`src/rtl/sseg_frame_decoder.sv`:
```
// Seven-segment bus reader: samples the multiplexed 4-digit scan, decodes it and publishes stable frames.
// Optional macro SSEG_DEC_BIN_EN adds bin_val/bcd_err (binary value of the published BCD digits).
module sseg_frame_decoder #(
  parameter int SETTLE_CYC    = 16,
  parameter int STABLE_FRAMES = 2,
  parameter int TIMEOUT_CYC   = 1048576
) (
  input  logic        clk,
  input  logic        reset,
  input  logic [7:0]  an,
  input  logic [7:0]  sseg,
  output logic [15:0] digit_val,
  output logic [3:0]  digit_blank,
  output logic [3:0]  digit_dp,
  output logic [3:0]  digit_bad,
  output logic        valid,
  output logic        update,
  output logic        dark
`ifdef SSEG_DEC_BIN_EN
  ,
  output logic [13:0] bin_val,
  output logic        bcd_err
`endif
);

  localparam int SW = (SETTLE_CYC > 1) ? $clog2(SETTLE_CYC) : 1;
  localparam int MW = $clog2(STABLE_FRAMES + 1);
  localparam int IW = $clog2(TIMEOUT_CYC + 1);

  typedef struct packed {
    logic       bad;
    logic       dp;
    logic       blank;
    logic [3:0] nib;
  } slot_t;

  function automatic slot_t decode_seg(input logic [7:0] seg);
    slot_t s;
    s       = '0;
    s.dp    = ~seg[7];
    case (seg[6:0])
      7'h40:   s.nib = 4'h0;
      7'h79:   s.nib = 4'h1;
      7'h24:   s.nib = 4'h2;
      7'h30:   s.nib = 4'h3;
      7'h19:   s.nib = 4'h4;
      7'h12:   s.nib = 4'h5;
      7'h02:   s.nib = 4'h6;
      7'h78:   s.nib = 4'h7;
      7'h00:   s.nib = 4'h8;
      7'h10:   s.nib = 4'h9;
      7'h08:   s.nib = 4'hA;
      7'h03:   s.nib = 4'hB;
      7'h46:   s.nib = 4'hC;
      7'h21:   s.nib = 4'hD;
      7'h06:   s.nib = 4'hE;
      7'h0E:   s.nib = 4'hF;
      7'h7F:   s.blank = 1'b1;
      default: s.bad = 1'b1;
    endcase
    return s;
  endfunction

`ifdef SSEG_DEC_BIN_EN
  function automatic logic [13:0] frame_to_bin(input slot_t [3:0] f);
    logic [13:0] acc;
    acc = 14'd0;
    for (int i = 3; i >= 0; i--) begin
      acc = (acc * 14'd10) + {10'd0, f[i].nib};
    end
    return acc;
  endfunction

  function automatic logic frame_bcd_err(input slot_t [3:0] f);
    logic err;
    err = 1'b0;
    for (int i = 0; i < 4; i++) begin
      err = err | (f[i].nib > 4'd9) | f[i].blank | f[i].bad;
    end
    return err;
  endfunction
`endif

  logic [3:0]    an_q_r, an_prev_r;
  logic [7:0]    sseg_q_r, sseg_prev_r;
  logic [SW-1:0] settle_cnt_r;
  logic          captured_r;
  logic [IW-1:0] idle_cnt_r;
  logic [3:0]    seen_r, seen_nxt_s;
  logic [MW-1:0] match_cnt_r;
  slot_t [3:0]   frame_r, cand_r, pub_r;
  logic          valid_r, update_r, dark_r;
  logic          sel_valid_s, change_s, capture_s, complete_s, timeout_s, publish_s;
  logic [1:0]    sel_idx_s;
  slot_t         dec_s;
  logic          unused_s;

  assign unused_s = ^an[7:4];

  // Select decode: exactly one low enable in an[3:0] names the digit, anything else is idle.
  always_comb begin
    sel_valid_s = 1'b0;
    sel_idx_s   = 2'd0;
    case (an_q_r)
      4'b1110: begin sel_valid_s = 1'b1; sel_idx_s = 2'd0; end
      4'b1101: begin sel_valid_s = 1'b1; sel_idx_s = 2'd1; end
      4'b1011: begin sel_valid_s = 1'b1; sel_idx_s = 2'd2; end
      4'b0111: begin sel_valid_s = 1'b1; sel_idx_s = 2'd3; end
      default: sel_valid_s = 1'b0;
    endcase
  end

  // Per-cycle events derived from the registered bus copies and counters.
  always_comb begin
    change_s   = (an_q_r != an_prev_r) || (sseg_q_r != sseg_prev_r);
    capture_s  = sel_valid_s && !change_s && !captured_r &&
                 (settle_cnt_r == SW'(SETTLE_CYC - 1));
    complete_s = (seen_r == 4'b1111);
    timeout_s  = !sel_valid_s && (idle_cnt_r == IW'(TIMEOUT_CYC - 1));
    publish_s  = (match_cnt_r == MW'(STABLE_FRAMES)) && (!valid_r || (cand_r != pub_r));
    dec_s      = decode_seg(sseg_q_r);
  end

  // Seen mask: cleared on frame completion or timeout, a same-cycle capture lands in the new mask.
  always_comb begin
    seen_nxt_s = seen_r;
    if (timeout_s || complete_s) begin
      seen_nxt_s = 4'b0000;
    end else begin
      seen_nxt_s = seen_r;
    end
    if (capture_s) begin
      seen_nxt_s[sel_idx_s] = 1'b1;
    end else begin
      seen_nxt_s = seen_nxt_s;
    end
  end

  // Input stage, settle counter (one capture per dwell) and idle counter.
  always_ff @(posedge clk or posedge reset) begin
    if (reset) begin
      an_q_r       <= 4'h0;
      an_prev_r    <= 4'h0;
      sseg_q_r     <= 8'h00;
      sseg_prev_r  <= 8'h00;
      settle_cnt_r <= '0;
      captured_r   <= 1'b0;
      idle_cnt_r   <= '0;
    end else begin
      an_q_r      <= an[3:0];
      an_prev_r   <= an_q_r;
      sseg_q_r    <= sseg;
      sseg_prev_r <= sseg_q_r;
      if (change_s || !sel_valid_s) begin
        settle_cnt_r <= '0;
        captured_r   <= 1'b0;
      end else begin
        if (settle_cnt_r != SW'(SETTLE_CYC - 1)) settle_cnt_r <= settle_cnt_r + SW'(1);
        if (capture_s) captured_r <= 1'b1;
      end
      if (sel_valid_s) begin
        idle_cnt_r <= '0;
      end else if (idle_cnt_r != IW'(TIMEOUT_CYC)) begin
        idle_cnt_r <= idle_cnt_r + IW'(1);
      end else begin
        idle_cnt_r <= idle_cnt_r;
      end
    end
  end

  // Frame buffer, candidate frame and consecutive-match counter.
  always_ff @(posedge clk or posedge reset) begin
    if (reset) begin
      frame_r     <= '0;
      cand_r      <= '0;
      seen_r      <= 4'b0000;
      match_cnt_r <= '0;
    end else begin
      seen_r <= seen_nxt_s;
      if (capture_s) frame_r[sel_idx_s] <= dec_s;
      if (timeout_s) begin
        match_cnt_r <= '0;
      end else if (complete_s) begin
        if (frame_r == cand_r) begin
          if (match_cnt_r != MW'(STABLE_FRAMES)) match_cnt_r <= match_cnt_r + MW'(1);
        end else begin
          cand_r      <= frame_r;
          match_cnt_r <= MW'(1);
        end
      end else begin
        match_cnt_r <= match_cnt_r;
      end
    end
  end

  // Published outputs; a republished identical frame sets valid without an update pulse.
  always_ff @(posedge clk or posedge reset) begin
    if (reset) begin
      pub_r    <= '0;
      valid_r  <= 1'b0;
      update_r <= 1'b0;
      dark_r   <= 1'b0;
    end else begin
      update_r <= 1'b0;
      if (timeout_s) begin
        dark_r  <= 1'b1;
        valid_r <= 1'b0;
      end else if (publish_s) begin
        pub_r    <= cand_r;
        valid_r  <= 1'b1;
        update_r <= (cand_r != pub_r);
      end else begin
        valid_r <= valid_r;
      end
      if (capture_s) dark_r <= 1'b0;
    end
  end

`ifdef SSEG_DEC_BIN_EN
  logic [13:0] bin_val_r;
  logic        bcd_err_r;

  // Binary conversion registered alongside the publish.
  always_ff @(posedge clk or posedge reset) begin
    if (reset) begin
      bin_val_r <= 14'd0;
      bcd_err_r <= 1'b0;
    end else if (publish_s && !timeout_s) begin
      bcd_err_r <= frame_bcd_err(cand_r);
      bin_val_r <= frame_bcd_err(cand_r) ? 14'd0 : frame_to_bin(cand_r);
    end else begin
      bin_val_r <= bin_val_r;
    end
  end

  assign bin_val = bin_val_r;
  assign bcd_err = bcd_err_r;
`endif

  assign digit_val   = {pub_r[3].nib, pub_r[2].nib, pub_r[1].nib, pub_r[0].nib};
  assign digit_blank = {pub_r[3].blank, pub_r[2].blank, pub_r[1].blank, pub_r[0].blank};
  assign digit_dp    = {pub_r[3].dp, pub_r[2].dp, pub_r[1].dp, pub_r[0].dp};
  assign digit_bad   = {pub_r[3].bad, pub_r[2].bad, pub_r[1].bad, pub_r[0].bad};
  assign valid       = valid_r;
  assign update      = update_r;
  assign dark        = dark_r;

endmodule

```
`config.mk`:
```
export PLATFORM = ihp-sg13g2
export DESIGN_NAME = sseg_frame_decoder
export DESIGN_NICKNAME = d
export VERILOG_FILES = /design/src/rtl/sseg_frame_decoder.sv
export SDC_FILE = /design/constraint.sdc
export NUM_CORES = 1
export LEC_CHECK = 0
export BUFFER_PORTS_ARGS = -buffer_cell sg13g2_buf_1
export CAP_MARGIN = 5
export CORE_UTILIZATION = 53
export CTS_CLUSTER_SIZE = 8
export DETAILED_ROUTE_END_ITERATION = 8
export PLACE_DENSITY_LB_ADDON = 0.3
export REMOVE_ABC_BUFFERS = 1
export SLEW_MARGIN = 20
export SYNTH_ARGS = -nofsm -noshare
export SYNTH_HDL_FRONTEND = slang
export SYNTH_SLANG_ARGS = --single-unit
```
`constraint.sdc`:
```
create_clock -name clk -period 2.85 [get_ports clk]
set_input_delay 0.1425 -clock clk [delete_from_list [all_inputs] [get_ports clk]]
set_output_delay 0.1425 -clock clk [all_outputs]
set_load 0.02 [all_outputs]
```
`ihp-sg13g2_excerpts/config.mk`:
```
# Some lines of ihp-sg13g2/config.mk
# A value set with ?= is a default, which the design's own settings replace.
export DONT_USE_CELLS += \
sg13g2_lgcp_1 \
sg13g2_sighold \
sg13g2_slgcp_1 \
sg13g2_dfrbp_2
export IO_PLACER_V ?= Metal2
export IO_PLACER_H ?= Metal3
export MIN_ROUTING_LAYER    ?= Metal2
export MAX_ROUTING_LAYER    ?= Metal5
```
`ihp-sg13g2_excerpts/tech.lef`:
```
# Some lines of ihp-sg13g2/lef/sg13g2_tech.lef
LAYER Metal1
  TYPE ROUTING ;
  DIRECTION HORIZONTAL ;
  PITCH 0.42 ;
  WIDTH 0.16 ;
END Metal1
LAYER Metal2
  TYPE ROUTING ;
  DIRECTION VERTICAL ;
  PITCH 0.48 ;
  WIDTH 0.20 ;
END Metal2
LAYER Metal3
  TYPE ROUTING ;
  DIRECTION HORIZONTAL ;
  PITCH 0.42 ;
  WIDTH 0.20 ;
END Metal3
LAYER Metal4
  TYPE ROUTING ;
  DIRECTION VERTICAL ;
  PITCH 0.48 ;
  WIDTH 0.20 ;
END Metal4
LAYER Metal5
  TYPE ROUTING ;
  DIRECTION HORIZONTAL ;
  PITCH 0.42 ;
  WIDTH 0.20 ;
END Metal5
# Some lines of ihp-sg13g2/lef/sg13g2_stdcell.lef
SITE CoreSite
  CLASS CORE ;
  SIZE 0.48 BY 3.78 ;
END CoreSite
```
`ihp-sg13g2_excerpts/setRC.tcl`:
```
# Some lines of ihp-sg13g2/setRC.tcl
# kohm/um and pF/um, for estimates until the routed wires are extracted.
set_layer_rc -layer Metal2 -resistance 2.53519E-03 -capacitance 1.69121E-04
set_layer_rc -layer Metal3 -resistance 1.54329E-03 -capacitance 1.82832E-04
set_layer_rc -layer Metal4 -resistance 6.31424E-04 -capacitance 1.66454E-04
set_layer_rc -layer Metal5 -resistance 6.84051E-04 -capacitance 8.57431E-05
set_wire_rc -signal -resistance 2.07259E-03 -capacitance 1.73072E-04
set_wire_rc -clock -resistance 2.48603E-03 -capacitance 1.44812E-04
```
`ihp-sg13g2_excerpts/cells.lib`:
```
/* An excerpt, not the whole library; the values are those that the flow read. Cells: for some kinds
   of gate, the type with the most instances after synthesis of the first run. Some cells of the
   worst setup path after synthesis of the first run are included. Some of that path's arcs have
   their delay table, with only the index points near the path's slews and loads. Where several
   tables fit an arc's edges, the slowest sets its delay; tables that set no delay on this path are
   left out. Other cells, attributes and tables are omitted. */
/* ihp-sg13g2/lib/sg13g2_stdcell_typ_1p20V_25C.lib */
library (sg13g2_stdcell_typ_1p20V_25C) {
  delay_model : table_lookup;
  capacitive_load_unit (1,pf);
  leakage_power_unit : "1pW";
  time_unit : "1ns";
  voltage_unit : "1V";
  nom_temperature : 25;
  nom_voltage : 1.2;
  operating_conditions (sg13g2_stdcell_typ_1p20V_25C) {
    process : 1;
    temperature : 25;
    voltage : 1.2;
  }
  lu_table_template (TIMING_DELAY_7x7ds1) {
    variable_1 : input_net_transition;
    variable_2 : total_output_net_capacitance;
  }
  cell (sg13g2_buf_8) {
    area : 23.5872;
    pin (X) {
      direction : "output";
      function : "A";
      timing () {
        related_pin : "A";
        timing_sense : positive_unate;
        timing_type : combinational;
        cell_rise (TIMING_DELAY_7x7ds1) {
          index_1 ("0.0186, 0.0966");
          index_2 ("0.001, 0.1872");
          values ( \
            "0.0558704, 0.128711", \
            "0.0936785, 0.167695" \
          );
        }
      }
    }
    pin (A) {
      direction : "input";
      capacitance : 0.00856578;
    }
  }
  cell (sg13g2_dfrbpq_1) {
    area : 48.9888;
    cell_leakage_power : 510.516;
    pin (Q) {
      direction : "output";
      function : "IQ";
      timing () {
        related_pin : "CLK";
        timing_sense : non_unate;
        timing_type : rising_edge;
        cell_rise (TIMING_DELAY_7x7ds1) {
          index_1 ("0.0186, 0.0966, 0.174");
          index_2 ("0.001, 0.0234, 0.039");
          values ( \
            "0.156312, 0.221556, 0.264872", \
            "0.193883, 0.259702, 0.303134", \
            "0.219552, 0.28525, 0.328671" \
          );
        }
      }
    }
    pin (CLK) {
      direction : "input";
      capacitance : 0.00276968;
    }
    pin (D) {
      direction : "input";
      capacitance : 0.00141962;
    }
    pin (RESET_B) {
      direction : "input";
      capacitance : 0.00508666;
    }
    ff (IQ,IQN) {
      clear : "RESET_B'";
      clocked_on : "CLK";
      next_state : "D";
    }
  }
  cell (sg13g2_mux2_1) {
    area : 18.144;
    cell_leakage_power : 246.339;
    pin (X) {
      direction : "output";
      function : "(!S*A0)+(S*A1)";
      timing () {
        related_pin : "S";
        timing_sense : negative_unate;
        timing_type : combinational;
        when : "(A0 * !A1)";
        cell_fall (TIMING_DELAY_7x7ds1) {
          index_1 ("0.0186, 0.0966");
          index_2 ("0.001, 0.0234, 0.039");
          values ( \
            "0.138607, 0.204684, 0.240811", \
            "0.171992, 0.237997, 0.274246" \
          );
        }
      }
    }
    pin (A0) {
      direction : "input";
      capacitance : 0.00278055;
    }
    pin (A1) {
      direction : "input";
      capacitance : 0.00288461;
    }
    pin (S) {
      direction : "input";
      capacitance : 0.00505031;
    }
  }
  cell (sg13g2_nand2_1) {
    area : 7.2576;
    cell_leakage_power : 81.2456;
    pin (Y) {
      direction : "output";
      function : "!(A*B)";
    }
    pin (A) {
      direction : "input";
      capacitance : 0.00288593;
    }
    pin (B) {
      direction : "input";
      capacitance : 0.00297812;
    }
  }
  cell (sg13g2_nand4_1) {
    area : 10.8864;
    pin (Y) {
      direction : "output";
      function : "!(A*B*C*D)";
      timing () {
        related_pin : "B";
        timing_sense : negative_unate;
        timing_type : combinational;
        cell_fall (TIMING_DELAY_7x7ds1) {
          index_1 ("0.0186, 0.0966");
          index_2 ("0.001, 0.0234");
          values ( \
            "0.0712232, 0.249198", \
            "0.0971045, 0.281225" \
          );
        }
      }
    }
    pin (A) {
      direction : "input";
      capacitance : 0.00287103;
    }
    pin (B) {
      direction : "input";
      capacitance : 0.00301034;
    }
    pin (C) {
      direction : "input";
      capacitance : 0.00302907;
    }
    pin (D) {
      direction : "input";
      capacitance : 0.00299934;
    }
  }
  cell (sg13g2_xnor2_1) {
    area : 14.5152;
    cell_leakage_power : 194.767;
    pin (Y) {
      direction : "output";
      function : "!(A^B)";
    }
    pin (A) {
      direction : "input";
      capacitance : 0.00562179;
    }
    pin (B) {
      direction : "input";
      capacitance : 0.00508831;
    }
  }
}
```
After elaboration in Yosys (flattened, before gate mapping)

Index checks and enable logic that the tools add are counted.

Register bits after elaboration: 143
Logic and storage cells: 155
Bits of input ports: 18

Magnitude comparators: 2
Mux-type cells: 28
Reductions and logical operators: 26
Equal/unequal tests: 32
$add $sub $neg: 3
Bitwise gates (word level): 4

Operators by type and width:

| cell                                                               | number |
|---|---|
| 4-bit case mux with 15 select lines                                | 1 |
| 21-bit 2-to-1 mux                                                  | 2 |
| 7-bit == test (second input constant)                              | 5 |
| 28-bit bitwise mux                                                 | 1 |
| 28-bit == test                                                     | 1 |
| 28-bit != test                                                     | 1 |
| 21-bit by 1-bit adder with 21-bit output (second input constant)   | 1 |
| 21-bit by 20-bit == test with 1-bit output (second input constant) | 1 |
| 7-bit by 5-bit == test with 1-bit output (second input constant)   | 3 |
| 7-bit by 6-bit == test with 1-bit output (second input constant)   | 3 |
| 21-bit != test (second input constant)                             | 1 |
| 4-bit == test (second input constant)                              | 5 |
| 17-bit OR reduction                                                | 1 |
| 4-bit 2-to-1 mux                                                   | 4 |
| 7-bit demux with 2-bit select                                      | 1 |
| 7-bit by 2-bit == test with 1-bit output (second input constant)   | 2 |
| 7-bit by 4-bit == test with 1-bit output (second input constant)   | 2 |
| 1-bit 2-to-1 mux                                                   | 12 |
| 2-bit nonzero test                                                 | 6 |
| 2-bit 2-to-1 mux                                                   | 4 |
| 8-bit != test                                                      | 1 |
| 7-bit by 3-bit == test with 1-bit output (second input constant)   | 1 |
| 7-bit zero test                                                    | 1 |
| 7-bit 2-to-1 mux                                                   | 1 |
| other kinds (20)                                                   | 34 |

Logic depth before layout (Yosys ltp)

Gate-level depths: netlist of the first run.

Word-level depth: 9
Depth in mapped cells: 10
Mapped depth without buffers: 6

Worst setup path after synthesis of the first run

Ideal clock, no wire load.

Path kind: register to register
From: reg idle_cnt_r[1]
To: reg pub_r (netlist bit digit_bad[2])
Setup time: 0.122 ns
Clock period less this slack: 1.474 ns
Arrival: 1.352 ns
Setup slack: 1.376 ns
Buffers on the path: 4
Stages on the path, launching flop included: 11
Cells stage by stage: dfrbpq_1 > buf_8 > nand4_1 > nor3_2 > nand4_1 > buf_4 > o21ai_1 > a21o_2 > buf_16 > buf_16 > mux2_1

Cells in the longest elaborated chain, start to end: 4

Ends and longest elaborated chain:

| what                                       | line | source |
|---|---|---|
| from (decl)                                | 88   | `logic [IW-1:0] idle_cnt_r;` |
| from (signal assigned)                     | 164  | `idle_cnt_r <= idle_cnt_r + IW'(1);` |
| from (signal assigned)                     | 166  | `idle_cnt_r <= idle_cnt_r;` |
| 21-bit by 20-bit == test with 1-bit output | 119  | `timeout_s = !sel_valid_s && (idle_cnt_r == IW'(TIMEOUT_CYC - 1));` |
| 1-bit logical AND                          | 119  |  |
| 1-bit inverter (no line)                   | -    |  |
| 2-bit AND reduction (no line)              | -    |  |
| to (signal assigned)                       | 209  | `pub_r <= cand_r;` |
| to (decl)                                  | 91   | `slot_t [3:0] frame_r, cand_r, pub_r;` |

Every way passes these cells.
A chain may end at the register's enable or synchronous reset.

Worst setup path after layout of the first run

From: reg idle_cnt_r[0]
To: reg pub_r (netlist bit digit_dp[0])

The elaborated chain is that of the path after synthesis.

Cells and area after synthesis of the first run, for the excerpt's cell types

Cells by type:

| cell             | number | area (sq um) |
|---|---|---|
| dfrbpq_1         | 143    | 7005.4 |
| mux2_1           | 56     | 1016.1 |
| xnor2_1          | 45     | 653.2 |
| nand2_1          | 40     | 290.3 |
| nand4_1          | 24     | 261.3 |
| buf_8            | 5      | 117.9 |
| other types (26) | 266    | 2850.3 |
| all cells        | 579    | 12194.4 |

Cell delays on the worst setup path before layout of the first run

Ideal clock, no wire load.

Path kind: register to register
Clock arrival at the launching flip-flop: 0.0000 ns

Arcs:

| cell     | arc    | edges      | slew at the input (ns) | output load (pF) | arc delay (ns) |
|---|---|---|---|---|---|
| dfrbpq_1 | CLK->Q | rise->rise | 0.0000                 | 0.0087           | 0.1698 |
| buf_8    | A->X   | rise->rise | 0.0467                 | 0.0200           | 0.0770 |
| nand4_1  | B->Y   | rise->fall | 0.0248                 | 0.0146           | 0.1820 |
| nor3_2   | B->Y   | fall->rise | 0.1947                 | 0.0114           | 0.1572 |
| nand4_1  | C->Y   | rise->fall | 0.1294                 | 0.0036           | 0.1335 |
| buf_4    | A->X   | fall->fall | 0.0858                 | 0.0194           | 0.1076 |
| o21ai_1  | A2->Y  | fall->rise | 0.0318                 | 0.0058           | 0.0976 |
| a21o_2   | B1->X  | rise->rise | 0.1058                 | 0.0173           | 0.1220 |
| buf_16   | A->X   | rise->rise | 0.0548                 | 0.0754           | 0.0883 |
| buf_16   | A->X   | rise->rise | 0.0340                 | 0.0510           | 0.0733 |
| mux2_1   | S->X   | rise->fall | 0.0272                 | 0.0014           | 0.1436 |

Arrival: 1.3517 ns
Data required time: 2.7278 ns
Setup slack: 1.3760 ns

==> reports/results.ini, run 1 <==
[outcome]
status = finished with violations
violations = max-fanout violations

[synthesis]
synthFlopType = dfrbpq_1
synth-seq-area-share_pct = 57.4
synthMostInstantiatedCell = dfrbpq_1
synth_top_area_cell = dfrbpq_1
ys_top_cells_by_count = dfrbpq_1 (143), mux2_1 (56), xnor2_1 (45), xor2_1 (45), nand2_1 (40)
yosysWarnings = 1
syn-cell-area_um2 = 12200
synth_cells = 579
ys_types = 32
synthTopCellsByArea = dfrbpq_1 (57%), mux2_1 (8.3%), xnor2_1 (5.4%), xor2_1 (5.4%), nand2_1 (2.4%)
synth_top_cell_area_share_pct = 57.4
syn_avg_cell_area_um2 = 21.1
ys_seq_elements = 143

[power_and_ir_drop]
pwr-share-seq_pct = 52.7
switching_share_pct = 15.2
power.internal_mw = 4.48
peakVddDrop_v = 0.00354
comb_power_share_pct = 2.3
p_leak_nw = 624
clkPwrFrac_pct = 45.0
pwr_density_cell_nw_per_um2 = 374
p_sw_mw = 0.805

[route]
wl_metal4_um = 430
drc = 0
first_iter_violations = 256
metal3WireLength_um = 8190
wl_metal2_um = 10500
num_vias = 4530
viasPerCell = 6.39
postRouteAntennaNets = 0
wl_um = 19100
wire_per_inst_um = 27.0
drtPass1Iterations = 4

[cells_and_area]
multi_input_area_um2 = 4630
drive_gt1_share_pct = 8.74
final_util_pct = 63.5
layout.nets = 714
seq_area_um2 = 7010
fin_cells = 709
diodes = 0
syn_to_final_growth_pct = 16.0
n_fill_cell = 1011

[floorplan]
fp.dieArea_um2 = 34900
taps = 0
placementRows = 39
die_h_um = 187
fp.dieW_um = 187
pin_count = 49
core_area_um2 = 22300
start_util_pct = 54.7

[clocking]
cts_resized = 0
cts_setup_buffers = 0
hold_buffers = 12
path_clk_slew_ps = 30
cts_root_buffer = buf_8
clockBufferDepth = 3
cts_buffers = 49
cts_tree = built
ctsHtreeMaxLevel = 5
insertion_delay_ps = 370
cts.sinks = 143

[setup_path]
critPathKind = reg -> reg
worst_path_largest_cell_delay_ps = 350
critPathCaptureType = flip-flop
arrival_ps = 2350
cp-startpoint = idle_cnt_r[0]$_DFFE_PP0P_
startpoint_type = flip-flop
crit_top_cell = nand4_1
required_ps = 3090
crit_buf_inv = 2
crit_family = simple AND/OR/NAND/NOR gates
rr_startpoint = idle_cnt_r[0]$_DFFE_PP0P_
path_cells = nand4_1 > nor3_2 > nand4_1 > o21ai_1 > a21o_2 > buf_2 > buf_1 > mux2_2
cp_slowest_cell = nand4_1
worst-path-max-fanout = 8

[job]
drv_cap = 0

[timing]
worstMarginPinSlew_ps = 546
fmax_ghz = 0.475
period_minus_slack_ps = 2100
drv_fanout = 1
setup_violations = 0
setup_tns_ps = 0
drv_slew = 0
rsz0062_at_grt = false
finalCritPeriodShare_pct = 73.9
finalWorstSetupSlack_ps = 745
maxSlewHeadroom_pct = 78.2
finalHoldViolations = 0
fin_worst_skew_ps = 9.61

[placement]
numPortBuffers = 44
gp_congestion = 0.477
dp_hpwl_um = 14000
placedCellCount = 633
post-place-ws_ps = 724

[grt]
antenna_found_initial = 0
grt_pass1_wl_um = 31200
grt_max_degree = 17
overflow = 0
grtUsageTotal_pct = 7.73
grt_pass1_vias = 4814

[hold_path]
worst_hold_path_type = in -> async

## cell usage in the layout, fill, tap and decap left out, types with 12 or more instances in the layout
cell type	Yosys	final
dfrbpq_1	143	143
buf_1	17	88
mux2_1	56	56
xnor2_1	45	45
xor2_1	45	45
nand2_1	40	40
nor2_1	37	37
buf_8	5	33
inv_1	15	30
o21ai_1	27	27
nand4_1	24	24
nand3_1	18	18
buf_16	3	16
nor4_1	15	15
a21oi_1	14	14
nor3_1	13	13
dlygate4sd3_1	0	12
## state kept, by name, summed over array words and instances, names as in the netlist, 8 cells and up
| signal | count |
|---|---|
| cand_r | 28 |
| frame_r | 28 |
| idle_cnt_r | 21 |
| digit_val | 16 |
| sseg_prev_r | 8 |
| sseg_q_r | 8 |
## stage by stage
stage / hold WS [ps] / power, mW / area [µm²]
6_report: 146 / 5.29 / 14100
5_1_grt: 165 / 5.43 / 14100
4_1_cts: 143 / 5.32 / 14100
3_5_place_dp: 226 / 2.92 / 12400
3_3_place_gp: 227 / 2.91 / 12400
2_1_floorplan: 175 / 2.89 / 11700
## routing by layer
metal	track usage, %	part of all wire [%]
Metal4	0.167	2.3
Metal3	11.9	43
Metal5	0	0
Metal2	19.6	55
## power groups by stage
stage / registers [mW] / logic (mW) / clock network (mW)
after global placement: 2.80 / 0.104 / 0
final: 2.79 / 0.121 / 2.38
after CTS: 2.79 / 0.122 / 2.41
after detailed placement: 2.81 / 0.110 / 0
after floorplan: 2.82 / 0.0718 / 0
after global routing: 2.79 / 0.135 / 2.51
## layout make-up
type / instances / area share [%]
clock inverter: 15 / 0.577
clock buffer: 49 / 10.6
timing repair buffer: 101 / 5.96
sequential: 143 / 49.5
multi-input combinational: 386 / 32.7
inverter: 15 / 0.577
## kinds of logic after synthesis
family                 Yosys count  share of synthesized area (%)
XOR/XNOR                        90                           10.7
AO/OA/AOI/OAI                   48                           3.73
buffers and inverters           50                           4.60
flip-flops                     143                           57.4
AND/OR/NAND/NOR                184                           13.9
multiplexers                    64                           9.64
## final timing paths
| path | endpoint | slack (ps) | depth (start not counted) |
|---|---|---|---|
| max | digit_dp[0]$_DFFE_PP0P_ | 750 | 8 |
| min | an_prev_r[2]$_DFF_PP0_ | 150 | 3 |
| max reg2reg | digit_dp[0]$_DFFE_PP0P_ | 750 | 8 |
| min reg2reg | sseg_prev_r[6]$_DFF_PP0_ | 250 | 0 |
| max in group asynchronous | cand_r[15]$_DFFE_PP0P_ | 1910 | 6 |
| min in group clk | an_q_r[0]$_DFF_PP0_ | 230 | 2 |
## tightest hold or removal path: stages
cell,delay (ps)
buf_1,50
inv_1,90
buf_1,110
(Power assumes the default switching activity.)
==> inputs of run 2 (changes only) <==
==> constraint.sdc (replaced) <==
create_clock -name clk -period 1.9 [get_ports clk]
set_input_delay 0.095 -clock clk [delete_from_list [all_inputs] [get_ports clk]]
set_output_delay 0.095 -clock clk [all_outputs]
set_load 0.02 [all_outputs]
==> reports/results.ini, run 2 (same netlist as run 1, synthesis figures left out) <==
[floorplan]
start_util_pct = 54.7
core_area_um2 = 22300
fp.dieW_um = 187
fp.dieArea_um2 = 34900
taps = 0
die_h_um = 187
placementRows = 39
pin_count = 49

[clocking]
path_clk_slew_ps = 30
insertion_delay_ps = 380
cts.sinks = 143
cts_setup_buffers = 0
cts_buffers = 49
cts_root_buffer = buf_8
cts_tree = built
clockBufferDepth = 3
ctsHtreeMaxLevel = 5

[grt]
grt_pass1_vias = 4818
grt_pass1_wl_um = 31600
grt_max_degree = 17
grtUsageTotal_pct = 7.84
antenna_found_initial = 0
overflow = 0

[timing]
fin_worst_skew_ps = 22.1
period_minus_slack_ps = 1720
rsz0062_at_grt = false
worstMarginPinSlew_ps = 302
maxSlewHeadroom_pct = 88.0
finalHoldViolations = 0
drv_slew = 0
finalCritPeriodShare_pct = 90.5
drv_fanout = 1
fmax_ghz = 0.582
setup_violations = 0

[cells_and_area]
layout_commonest_cell = dfrbpq_1
final_cell_mix = dfrbpq_1 (143), buf_1 (99), mux2_1 (56)
drive_gt1_share_pct = 9.75
top_regs = cand_r x28, frame_r x28, idle_cnt_r x21
n_fill_cell = 1013
layout.nets = 733
diodes = 0
syn_to_final_growth_pct = 17.7
final_util_pct = 64.4
design_area_um2 = 14400

[setup_path]
required_ps = 2150
rrSetupSlack_ps = 180
critPathCaptureType = flip-flop
arrival_ps = 1970
cp_slowest_cell = dfrbpq_1
rr_endpoint = digit_bad[0]$_DFFE_PP0P_
crit_buf_inv = 2
critPathKind = reg -> reg
rr_startpoint = idle_cnt_r[12]$_DFFE_PP0P_
worst_path_largest_cell_delay_ps = 240
path_cells = and4_1 > and4_1 > nand4_1 > o21ai_1 > a21o_2 > buf_8 > buf_2 > mux2_2
worst-path-max-fanout = 8
crit_top_cell = and4_1
startpoint_type = flip-flop
ff2ff_path_depth = 8
crit_family = simple AND/OR/NAND/NOR gates

[power_and_ir_drop]
p_leak_nw = 611
peakVddDrop_v = 0.0146
pwr_density_cell_nw_per_um2 = 554

[route]
viasPerCell = 6.32
wl_um = 19400
num_vias = 4600
wire_per_inst_um = 26.6
drc = 0
first_iter_violations = 229
drtPass1Iterations = 4
postRouteAntennaNets = 0

[outcome]
status = finished with violations
violations = max-fanout violations

[job]
drv_cap = 0

[placement]
numPortBuffers = 44
dp_hpwl_um = 14100
gp_congestion = 0.485
post_dp_cell_area_um2 = 12600

[hold_path]
worst_hold_path_type = in -> async

-- run 2: cell count changes in the layout (fill, tap and decap cells not counted), sizes merged --
cell,before,now
buf,138,157
-- run 2: report_power, final --
part	total (mW)	internal (mW)	switching (mW)
clock network	3.60	2.52	1.08
logic	0.181	0.0778	0.103
registers	4.18	4.13	0.0462
total	7.96	6.73	1.23
-- run 2: per-stage QoR --
stage / setup slack, ps / setup TNS, ps / total power, mW / cells / hold WS [ps]
after floorplan: -842 / -134080 / 4.34 / 544 / 127
after global placement: 193 / 0 / 4.37 / 652 / 180
after detailed placement: 132 / 0 / 4.37 / 652 / 179
after CTS: 129 / 0 / 7.98 / 728 / 130
after global routing: 0.189 / 0 / 8.17 / 728 / 147
final: 181 / 0 / 7.96 / 728 / 143
-- run 2: layout make-up --
type	instances	area [µm²]	area share (%)
repair buffers	120	1050	7.28
flip-flops and latches	143	7010	48.8
clock inverters	15	81.6	0.569
inverters	15	81.6	0.569
clock buffers	49	1500	10.5
multi-input cells	386	4640	32.3
-- run 2: what timing repair did --
item                                   4_1_cts  5_1_grt
hold buffers                                12        0
gates resized for setup                      0        1
endpoints found under the hold margin       12        0
setup endpoints to repair                    0       15
-- run 2: layer usage --
metal	GRT usage, %	wire length, µm
Metal2	20.0	10800
Metal3	12.2	8320
Metal4	0.0515	297
Metal5	0	0
-- run 2: worst max-delay path by stage --
stage / from / end / slack (ps) / depth (start not counted)
finish: idle_cnt_r[12]$_DFFE_PP0P_ / digit_bad[0]$_DFFE_PP0P_ / 180 / 8
CTS: idle_cnt_r[0]$_DFFE_PP0P_ / digit_dp[3]$_DFFE_PP0P_ / 130 / 8
global placement: cand_r[21]$_DFFE_PP0P_ / digit_bad[2]$_DFFE_PP0P_ / 190 / 8
floorplan: reset / an_prev_r[0]$_DFF_PP0_ / -840 / 1
global route: cand_r[21]$_DFFE_PP0P_ / digit_bad[0]$_DFFE_PP0P_ / 0.2 / 8
detailed placement: cand_r[21]$_DFFE_PP0P_ / digit_dp[3]$_DFFE_PP0P_ / 130 / 8
-- run 2: worst reg2reg max path: cells and delay by family, from the launching register on --
family	cells	stage delay, ps
simple gates	3	640
compound gates	2	360
flops	1	240
buf+inv	2	190
mux	1	180
==> inputs of run 3 (changes only) <==
--- a/config.mk
+++ b/config.mk
@@ -11,6 +11,7 @@
 export CTS_CLUSTER_SIZE = 8
 export DETAILED_ROUTE_END_ITERATION = 8
 export PLACE_DENSITY_LB_ADDON = 0.3
+export RECOVER_POWER = 100
 export REMOVE_ABC_BUFFERS = 1
 export SLEW_MARGIN = 20
 export SYNTH_ARGS = -nofsm -noshare
==> reports/results.ini, run 3 (same netlist as run 1, synthesis figures left out) <==
[outcome]
status = finished with violations
violations = max-fanout violations

[placement]
gp_congestion = 0.485
numPortBuffers = 44
dp_hpwl_um = 14100

[power_and_ir_drop]
peakVddDrop_v = 0.0146
p_leak_nw = 611
fin_total_pwr_mw = 7.96
pwr_density_cell_nw_per_um2 = 555

[setup_path]
required_ps = 2160
rr_endpoint = digit_dp[3]$_DFFE_PP0P_
startpoint_type = flip-flop
critPathKind = reg -> reg
crit_top_cell = and4_1
path_cells = and4_1 > and4_1 > nand4_1 > o21ai_1 > a21o_2 > buf_8 > buf_1 > mux2_1
cp_slowest_cell = dfrbpq_1
ff2ff_path_depth = 8
worst-path-max-fanout = 8
worst_path_largest_cell_delay_ps = 240
rr_startpoint = idle_cnt_r[12]$_DFFE_PP0P_
critPathCaptureType = flip-flop
rrSetupSlack_ps = 160
arrival_ps = 2000

[job]
drv_cap = 0

[floorplan]
core_area_um2 = 22300
die_h_um = 187
fp.dieArea_um2 = 34900
taps = 0
pin_count = 49
placementRows = 39
fp.dieW_um = 187
start_util_pct = 54.7

[hold_path]
worst_hold_path_type = in -> async

[timing]
fin_worst_skew_ps = 21.4
setup_violations = 0
drv_fanout = 1
period_minus_slack_ps = 1740
maxSlewHeadroom_pct = 81.7
worstMarginPinSlew_ps = 460
rsz0062_at_grt = false
finalCritPeriodShare_pct = 91.4
fmax_ghz = 0.576
setup_tns_ps = 0
finalHoldViolations = 0
drv_slew = 0

[cells_and_area]
layout_commonest_cell = dfrbpq_1
drive_gt1_share_pct = 9.07
final_cell_mix = dfrbpq_1 (143), buf_1 (103), mux2_1 (56)
layout.nets = 733
top_regs = cand_r x28, frame_r x28, idle_cnt_r x21
n_fill_cell = 1015
seq_area_um2 = 7010
multi_input_area_um2 = 4630
syn_to_final_growth_pct = 17.6
diodes = 0

[grt]
grtUsagemetal3_pct = 12.2
grt_most_used_layer = Metal2
use_metal2_pct = 20.0
grt_max_degree = 17
overflow = 0
grtUsageTotal_pct = 7.84
use_metal4_pct = 0.0515
grt_pass1_wl_um = 31600
grt_pass1_vias = 4818
antenna_found_initial = 0

[route]
drc = 0
first_iter_violations = 196
postRouteAntennaNets = 0
wl_um = 19400
drtPass1Iterations = 4
viasPerCell = 6.27
wire_per_inst_um = 26.6
num_vias = 4566

[clocking]
cts_buffers = 49
cts_setup_buffers = 0
clockBufferDepth = 3
insertion_delay_ps = 380
cts_tree = built
cts_root_buffer = buf_8
path_clk_slew_ps = 30
cts.sinks = 143
ctsHtreeMaxLevel = 5

run 3: cell count changes in the layout (fill, tap and decap cells not counted):
cell	change
buf_1	+4
buf_2	-4
nor3_1	+1
nor3_2	-1
run 3: final cells by class:
class / count / share of cell area, %
clock inverter: 15 / 0.569
multi-input combinational: 386 / 32.3
sequential: 143 / 48.8
clock buffer: 49 / 10.5
timing repair buffer: 120 / 7.24
inverter: 15 / 0.569
run 3: per-stage QoR:
stage | utilization, % | instances | setup slack [ps] | hold slack, ps | cell area [µm²]
floorplan | - | 544 | -842 | 127 | 11700
global placement | 56.4 | 652 | 193 | 180 | 12600
detailed placement | 56.4 | 652 | 132 | 179 | 12600
CTS | 64.4 | 728 | 129 | 130 | 14300
global route | 64.3 | 728 | 0.190 | 182 | 14300
finish | 64.3 | 728 | 164 | 185 | 14300
run 3: worst max-delay path: cells and delay by family (launching register included):
family | cells | cell delay (ps)
DFF | 1 | 240
muxes | 1 | 170
AOI/OAI and AO/OA | 2 | 360
and+or+nand+nor | 3 | 660
buffers and inverters | 2 | 210
run 3: metal layers:
layer,vias to the layer above,wire length (µm)
Metal2,2112,10900
Metal1,2405,-
Metal3,49,8310
Metal5,-,0
Metal4,0,222
run 3: report_power, final:
part           switching (mW)  internal, mW
registers              0.0462          4.13
logic                   0.103        0.0775
clock network            1.08          2.52
total                    1.23          6.73
run 3: how the worst max path moves through the flow:
stage | startpoint | to | slack, ps
6_report | idle_cnt_r[12]$_DFFE_PP0P_ | digit_dp[3]$_DFFE_PP0P_ | 160
5_1_grt | cand_r[21]$_DFFE_PP0P_ | digit_bad[0]$_DFFE_PP0P_ | 0.2
4_1_cts | idle_cnt_r[0]$_DFFE_PP0P_ | digit_dp[3]$_DFFE_PP0P_ | 130
3_5_place_dp | cand_r[21]$_DFFE_PP0P_ | digit_dp[3]$_DFFE_PP0P_ | 130
3_3_place_gp | cand_r[21]$_DFFE_PP0P_ | digit_bad[2]$_DFFE_PP0P_ | 190
2_1_floorplan | reset | an_prev_r[0]$_DFF_PP0_ | -840
run 3: what timing repair did:
action | CTS | global route
endpoints found under the setup margin | 0 | 15
hold buffers | 12 | 0
hold endpoints to repair | 12 | 0
gates resized for setup | 0 | 1
